### src/rtl/bus_arbiter_if.sv
// Shared-bus arbiter port bundle: four requester words and valids in,
// one granted word plus grant/status out.
interface bus_arbiter_if;
  logic [63:0] i_bus0;
  logic [63:0] i_bus1;
  logic [63:0] i_bus2;
  logic [63:0] i_bus3;
  logic [3:0]  i_vld;
  logic [3:0]  o_gnt;
  logic [63:0] o_bus;
  logic        o_bus_vld;
  logic        o_busy;
  logic [1:0]  o_owner;

  modport slave (
    input  i_bus0, i_bus1, i_bus2, i_bus3, i_vld,
    output o_gnt, o_bus, o_bus_vld, o_busy, o_owner
  );

  modport master (
    output i_bus0, i_bus1, i_bus2, i_bus3, i_vld,
    input  o_gnt, o_bus, o_bus_vld, o_busy, o_owner
  );
endinterface

### src/rtl/bus_arbiter.sv
// Four-port round-robin bus arbiter with interrupt priority. The winner's word
// is latched and held on the bus for reqCycles+1 cycles, followed by a turnaround.
module bus_arbiter_lane (
  input  logic [63:0] word,
  input  logic        vld,
  output logic        cand,
  output logic        irq
);
  assign cand = vld;
  assign irq  = vld & word[63];
endmodule

module bus_arbiter #(
  parameter int         NREQ       = 4,
  parameter logic [1:0] RR_INIT    = 2'd0,
  parameter int         TURNAROUND = 1
) (
  input  logic          clk,
  input  logic          rst,
  bus_arbiter_if.slave  bus
);
  typedef enum logic [1:0] {IDLE, GRANT, RELEASE} state_t;

  logic [NREQ-1:0][63:0] req_word;
  logic [NREQ-1:0]       cand, irq, pri;

  assign req_word[0] = bus.i_bus0;
  assign req_word[1] = bus.i_bus1;
  assign req_word[2] = bus.i_bus2;
  assign req_word[3] = bus.i_bus3;

  for (genvar n = 0; n < NREQ; n++) begin : g_lane
    bus_arbiter_lane u_lane (
      .word (req_word[n]),
      .vld  (bus.i_vld[n]),
      .cand (cand[n]),
      .irq  (irq[n])
    );
  end

  state_t          state, state_n;
  logic [NREQ-1:0] gnt, gnt_n;
  logic [63:0]     bus_q, bus_n;
  logic [1:0]      owner, owner_n;
  logic [1:0]      rr_ptr, rr_n;
  logic [2:0]      cnt, cnt_n;
  logic [1:0]      win, idx;
  logic            found;

  // Interrupt requests mask out normal ones; then scan from rr_ptr.
  assign pri = (|irq) ? irq : cand;

  always_comb begin
    win   = rr_ptr;
    idx   = rr_ptr;
    found = 1'b0;
    for (int k = 0; k < NREQ; k++) begin
      idx = rr_ptr + 2'(k);
      if (!found && pri[idx]) begin
        win   = idx;
        found = 1'b1;
      end
    end
  end

  always_comb begin
    state_n = state;
    gnt_n   = gnt;
    bus_n   = bus_q;
    owner_n = owner;
    rr_n    = rr_ptr;
    cnt_n   = cnt;
    case (state)
      IDLE: begin
        if (|cand) begin
          state_n = GRANT;
          gnt_n   = NREQ'(1) << win;
          bus_n   = req_word[win];
          owner_n = win;
          cnt_n   = req_word[win][62:60];
        end
      end
      GRANT: begin
        // Owner dropping valid aborts the window early.
        if (cnt == 3'd0 || !bus.i_vld[owner]) begin
          state_n = RELEASE;
          gnt_n   = '0;
          bus_n   = '0;
          rr_n    = owner + 2'd1;
          cnt_n   = 3'(TURNAROUND - 1);
        end else begin
          cnt_n = cnt - 3'd1;
        end
      end
      RELEASE: begin
        if (cnt == 3'd0) state_n = IDLE;
        else             cnt_n   = cnt - 3'd1;
      end
      default: state_n = IDLE;
    endcase
  end

  always_ff @(posedge clk) begin
    if (rst) begin
      state  <= IDLE;
      gnt    <= '0;
      bus_q  <= '0;
      owner  <= 2'd0;
      rr_ptr <= RR_INIT;
      cnt    <= 3'd0;
    end else begin
      state  <= state_n;
      gnt    <= gnt_n;
      bus_q  <= bus_n;
      owner  <= owner_n;
      rr_ptr <= rr_n;
      cnt    <= cnt_n;
    end
  end

  assign bus.o_gnt     = gnt;
  assign bus.o_bus     = bus_q;
  assign bus.o_bus_vld = |gnt;
  assign bus.o_busy    = (state != IDLE);
  assign bus.o_owner   = owner;
endmodule

### src/flat_wrapper.sv
// flat-port wrapper written by rule: the top's interface ports become plain ports
module bus_arbiter_flat 
#(
  parameter int         NREQ       = 4,
  parameter logic [1:0] RR_INIT    = 2'd0,
  parameter int         TURNAROUND = 1
)
  (clk, rst, bus_i_bus0, bus_i_bus1, bus_i_bus2, bus_i_bus3, bus_i_vld, bus_o_gnt, bus_o_bus, bus_o_bus_vld, bus_o_busy, bus_o_owner);
  bus_arbiter_if bus_i ();
  input  logic clk;
  input  logic rst;
  input wire logic [$bits(bus_i.i_bus0)-1:0] bus_i_bus0;
  input wire logic [$bits(bus_i.i_bus1)-1:0] bus_i_bus1;
  input wire logic [$bits(bus_i.i_bus2)-1:0] bus_i_bus2;
  input wire logic [$bits(bus_i.i_bus3)-1:0] bus_i_bus3;
  input wire logic [$bits(bus_i.i_vld)-1:0] bus_i_vld;
  output wire logic [$bits(bus_i.o_gnt)-1:0] bus_o_gnt;
  output wire logic [$bits(bus_i.o_bus)-1:0] bus_o_bus;
  output wire logic [$bits(bus_i.o_bus_vld)-1:0] bus_o_bus_vld;
  output wire logic [$bits(bus_i.o_busy)-1:0] bus_o_busy;
  output wire logic [$bits(bus_i.o_owner)-1:0] bus_o_owner;
  assign bus_i.i_bus0 = bus_i_bus0;
  assign bus_i.i_bus1 = bus_i_bus1;
  assign bus_i.i_bus2 = bus_i_bus2;
  assign bus_i.i_bus3 = bus_i_bus3;
  assign bus_i.i_vld = bus_i_vld;
  assign bus_o_gnt = bus_i.o_gnt;
  assign bus_o_bus = bus_i.o_bus;
  assign bus_o_bus_vld = bus_i.o_bus_vld;
  assign bus_o_busy = bus_i.o_busy;
  assign bus_o_owner = bus_i.o_owner;
  bus_arbiter #(.NREQ(NREQ), .RR_INIT(RR_INIT), .TURNAROUND(TURNAROUND)) u_core (.clk(clk), .rst(rst), .bus(bus_i));
endmodule
### config.mk
export PLATFORM = asap7
export DESIGN_NAME = bus_arbiter_flat
export DESIGN_NICKNAME = d
export VERILOG_FILES = /design/src/rtl/bus_arbiter_if.sv /design/src/rtl/bus_arbiter.sv /design/src/flat_wrapper.sv
export SDC_FILE = /design/constraint.sdc
export NUM_CORES = 1
export LEC_CHECK = 0
export ABC_AREA = 0
export BUFFER_PORTS_ARGS = -buffer_cell BUFx2_ASAP7_75t_R
export CAP_MARGIN = 10
export CORE_AREA = 3 3 17.4 17.6
export CORNER = BC
export CTS_CLUSTER_DIAMETER = 5
export DETAILED_ROUTE_END_ITERATION = 7
export DIE_AREA = 0 0 20.4 20.6
export GPL_ROUTABILITY_DRIVEN = 0
export PLACE_DENSITY = 0.81
export SLEW_MARGIN = 10
export SYNTH_ARGS = -nofsm -noshare
export SYNTH_HDL_FRONTEND = slang
export SYNTH_SLANG_ARGS = --single-unit
### constraint.sdc
# times in ps, capacitances in fF
create_clock -name clk -period 410 [get_ports clk]
set_clock_uncertainty 20 [all_clocks]
set_input_delay 41 -clock clk [delete_from_list [all_inputs] [get_ports clk]]
set_output_delay 41 -clock clk [all_outputs]
set_load 2 [all_outputs]
; ---- Yosys cells after proc, flatten, opt, wreduce, memory -nomap -nowiden
; Cells that the tools add are included.
[op_classes]
addsub = 5
order_cmp = 6
eq_ne = 6
shift = 1
muxes = 33
bitwise = 4
n_reduce_logical = 21
[op_table]
columns = operator, count
row1 = $mux W64, 3
row2 = $bmux W64 S2, 1
row3 = $pmux W64 S2, 1
row4 = $lt A2 B3 Y1 const B, 6
row5 = $mux W2, 6
row6 = $mux W4, 3
row7 = $reduce_or A4 Y1, 3
row8 = $bmux W1 S2, 5
row9 = $mux W3, 3
row10 = $pmux W3 S3, 1
row11 = $reduce_and A3 Y1, 3
row12 = $mux W1, 8
row13 = $pmux W4 S2, 1
row14 = $ne A2 B1 Y1 const B, 3
row15 = $pmux W2 S3, 1
row16 = $add A2 B1 Y2 const B, 2
row17 = $add A2 B2 Y2 const B, 2
row18 = $and A1 B1 Y1, 4
row19 = $logic_not A1 Y1, 4
row20 = $reduce_and A2 Y1, 2
row21 = $reduce_bool A2 Y1, 2
row22 = $shl A1 B2 Y4 const A, 1
row23 = $logic_and A1 B1 Y1, 3
row24 = $logic_not A3 Y1, 1
row25 = other kinds (7), 7
[totals]
ff_bits = 77
inputBits = 262
output_inout_bits = 72
wordCells = 82

; ---- Depth between registers and ports, before layout
[logic_depth]
ltp_word = 19
depth_mapped = 11
depth_no_buf = 8

; ---- Hierarchy
; Synthesis repeated with hierarchy kept, for this count alone.
[unflattened]
cells_unflattened = 808
area_unflattened_um2 = 90.425
[by_module_without_submodules]
columns = module, n_inst, cells_each, area_per_inst_um2, seq_area_each_um2
row1 = bus_arbiter, 1, 800, 89.550, 22.453
row2 = bus_arbiter_lane, 4, 2, 0.219, 0.000

; ---- Worst setup path after synthesis
; No wires, ideal clock.
[synth_path]
kind = input-to-reg
start = in bus_i_bus0[63]
end = reg u_core.bus_q[12] (netlist: u_core.bus.o_bus[12])
setup_ps = 15.4
arrival_ps = 246.0
required_time_ps = 374.6
slack_ps = 128.6
path_stages = 11
n_path_buf = 3
path_cell_list = AO222x2 AO21x1 NAND3x1 OA22x2 AND3x1 BUFx3 BUFx6f BUFx3 AND2x2 OR3x1 AO32x1
[synth_via]
elab_chain_len = 19
elab_cells_between_ends = 27
classes_between = mux: 19 / bitwise: 1 / reduce/logical: 7
[synth_lines]
columns = element, line_no
row1 = from (decl), flat_wrapper.sv:12  ; input wire logic [$bits(bus_i.i_bus0)-1:0] bus_i_bus0;
row2 = $and A1 B1 Y1 *, bus_arbiter.sv:10  ; assign irq = vld & word[63];
row3 = $reduce_or A4 Y1, bus_arbiter.sv:51  ; assign pri = (|irq) ? irq : cand;
row4 = $mux W4 *, bus_arbiter.sv:51
row5 = $bmux W1 S2, bus_arbiter.sv:59  ; if (!found && pri[idx]) begin
row6 = $mux W1 (not written as such), bus_arbiter.sv:59
row7 = $mux W1, bus_arbiter.sv:59
row8 = $logic_not A1 Y1, bus_arbiter.sv:59
row9 = $logic_and A1 B1 Y1, bus_arbiter.sv:59
row10 = [... 3 more ...], --
row11 = $mux W1, bus_arbiter.sv:59
row12 = $logic_not A1 Y1, bus_arbiter.sv:59
row13 = $logic_and A1 B1 Y1, bus_arbiter.sv:59
row14 = $mux W2 *, bus_arbiter.sv:59
row15 = $bmux W64 S2 *, bus_arbiter.sv:78  ; bus_n = req_word[win];
row16 = $mux W64 (not written as such) *, bus_arbiter.sv:78
row17 = $mux W64 *, bus_arbiter.sv:75  ; if (|cand) begin
row18 = $pmux W64 S2 *, bus_arbiter.sv:73  ; case (state)
row19 = to (signal assigned), bus_arbiter.sv:114  ; bus_q <= bus_n;
row20 = to (decl), bus_arbiter.sv:43  ; logic [63:0] bus_q, bus_n;
; Every way passes the cells marked *; elsewhere a longest branch is shown, timed or not. The select of a mux whose other input is x is not followed.
; A chain may end at the register's enable or synchronous reset.

; ---- Worst setup path after layout
[layout_path]
start = in bus_i_bus0[63]
end = reg u_core.bus_q[60] (netlist: u_core.bus.o_bus[60])
; The elaborated chain is that of the path after synthesis.

==> metrics <==
number of warnings printed during yosys synthesis=1; kind of critical path=input pin to register; number of different library cells in the post-synthesis netlist=26; top cells by area in the synthesized netlist=DFFHQNx1 (28%), AND2x2 (27%), OR3x1 (13%); violation count after the first detailed-route iteration=209; area share of the largest cell type after synthesis=0.2765; routed wire length=3087 um; CTS Sinks=77; largest fanout of any net on the critical path=59; Final Cycle Share=0.7609; Root Driver=BUFx4; peak ir drop on the vdd network=0.005071 V; total negative slack=0 ps; Avg Inst Size Synth=0.1071 sq um; HPWL after DPL=2508 um; core region area=205.5 sq um; final hold vios=0; die area=420.2 sq um; critical-path cell with the highest stage delay=AND3x2; pin slew with the least headroom to its limit=231.6 ps; Worst R2R Setup Slack=114 ps; y dimension of the die=20.60 um; postcts setup bufs=0; average wire per standard cell=2.645 um; most used cell along the critical path=AO21x1; unrepaired setup endpoints after global routing=false; max-cap violations=0; number of cells produced by synthesis=758; vias post-DR=8143; power density normalized to cell area=17830 nW/um^2; First-pass DRT Iterations=4; latest clock arrival within the worst-skew pair=49 ps; flip-flop and latch count after synthesis=77; GRT Util Overall=0.08389; Worst R2R Path Depth=7; final setup fails=0; synthesis-to-finish area growth=32.20%; shortest clock period the worst path allows after layout=312.0 ps; sequential fraction of the synthesis area=0.2765; delay of the slowest cell on the worst path=37 ps; cell type with the highest aggregate area in the netlist=DFFHQNx1; I/O pin cnt=334; CP required=436 ps; CTS tree=built; Antenna Nets Post-Route=0; maximum buffer depth of the clock tree=2; CTS Hold Buffers Added=0; clock-pin slew reported for the worst setup and hold paths after clock tree synthesis=20 ps; area of the mapped netlist=81.20 sq um; CTS Buf Count=9; final-report max-slew violation count=0; total power after layout=1.913 mW; Hold Path End=u_core.state[0]; leakage component of the power=76.84 nW; final global-route overflow total=0; width of the die=20.40 um; number of nets in the layout=1318; worst-path cell chain=BUFx2 -> AO222x2 -> AO21x1 -> AO21x1 -> AO21x1 -> AND3x2 -> BUFx6f -> AND3x1 -> OR4x1 -> AO32x1; vias per std cell=6.978; first-pass GRT wire length=4363 um; hold depth=3; CP startpoint kind=input pin; Max-Slew Margin vs Limit=0.2762; fill count=1170; worst flop-to-flop path endpoint=u_core.bus.o_bus[60]; layout cell share with drive strength beyond 1=0.6051; row count=53; number of remaining DRC errors=0; post-synth net total=1020; reg2reg start=u_core.rr_ptr[1]; Resized Gates After CTS=0; capturing element type of the critical path=register; number of H-tree levels=3; maximum clock rate=3205 MHz; Port-buffer cells=333; initial core utilization=0.3950; Hold WC Path Type=input pin to register; data arrival time of the worst path=338 ps; run status=finished clean; largest net degree at the start of global routing=65; origin of the worst min-delay path=rst; antenna diode instance count=0; via count of the first global-routing pass=7409
-- per-layer routing --
metal  global-route usage  vias up  wire length, um
M5                0.05863        0              352
M1                      -     3162                -
M6                      0        0                0
M7                      0        -                0
M2                 0.1521     4035              915
M3                 0.1276      748             1103
M4                0.08589      198              715
-- report_power, final --
group	switching (mW)	total (mW)	internal, mW
Clock	0.104	0.189	0.0846
Combinational	0.567	1.18	0.609
Sequential	0.0519	0.548	0.496
-- cells by family after synthesis --
| logic type | share of synthesized area |
|---|---|
| AOI/OAI and AO/OA | 0.1542 |
| xor gates and xnor gates | 0.003950 |
| buffers and inverters | 0.09732 |
| DFF | 0.2765 |
| and+or+nand+nor | 0.4679 |
-- worst max-delay path by stage --
stage	endpoint	slack (ps)	depth (start not counted)	startpoint
after floorplan	u_core.bus.o_bus[12]	129	11	bus_i_bus0[63]
after global placement	u_core.bus.o_bus[7]	70	10	bus_i_bus0[63]
after detailed placement	u_core.bus.o_bus[60]	60	10	bus_i_bus0[63]
after CTS	u_core.bus.o_bus[60]	118	10	bus_i_bus0[63]
after global routing	u_core.bus.o_bus[60]	95	10	bus_i_bus0[63]
final	u_core.bus.o_bus[60]	98	10	bus_i_bus0[63]
-- cells in the mapped netlist --
master	n
AO222x2	2
OA211x2	9
AOI21x1	3
XNOR2x2	1
OA21x2	8
BUFx3	6
AND4x1	4
AO32x1	67
AND2x2	249
AO221x1	2
OAI22x1	1
AO22x1	1
OAI21x1	1
BUFx6f	1
XOR2x2	1
AO21x1	15
NAND2x1	15
AND3x1	23
OR4x1	2
OR3x1	124
DFFHQNx1	77
NAND3x1	4
OA22x2	1
BUFx2	50
INVx1	82
OR2x2	9
-- sequential cells by signal, indices dropped and copies added (netlist names) --
register,flops
u_core.bus.o_gnt,4
u_core.bus.o_bus,64
u_core.state,2
u_core.bus.o_owner,2
u_core.rr_ptr,2
u_core.cnt,3
-- critical path, delay by kind of cell --
kind	cells	cell delay, ps
AO/OA/AOI/OAI	5	123
AND/OR/NAND/NOR	3	95
buffers and inverters	2	43
-- layout make-up --
| class | instances | area, sq um | share of cell area |
|---|---|---|---|
| Clock buffer | 13 | 1.414 | 0.01318 |
| Multi-Input combinational cell | 542 | 50.99 | 0.4750 |
| Timing Repair Buffer | 344 | 25.59 | 0.2384 |
| Tap cell | 106 | 3.091 | 0.02880 |
| Inverter | 82 | 3.587 | 0.03341 |
| Sequential cell | 77 | 22.45 | 0.2092 |
| Clock inverter | 3 | 0.2187 | 0.002037 |
-- stage by stage --
stage               hold WS [ps]  worst slack (ps)  cells  instance area, sq um  utilization
floorplan                  28.79             128.6    758                 81.20            -
CTS                        13.12             118.2   1167                 107.3       0.5222
finish                     15.00             98.03   1167                 107.3       0.5222
global placement           22.94             69.94   1151                 105.7       0.5143
global route               13.98             95.40   1167                 107.3       0.5222
detailed placement         23.23             59.95   1151                 105.7       0.5143
-- placed cells by master, fill, tap and decap left out, drive strengths merged --
cell type	instances
AO222	2
OAI21	1
INV	85
AND3	23
OAI22	1
OA21	8
OR3	124
NAND2	15
XOR2	1
AND4	4
AND2	249
AO221	2
OA22	1
AO21	15
OA211	9
OR4	2
AO22	1
AOI21	3
AO32	67
NAND3	4
DFFHQN	77
XNOR2	1
OR2	9
BUF	357
Note: power is estimated with default switching activity, not from simulation.
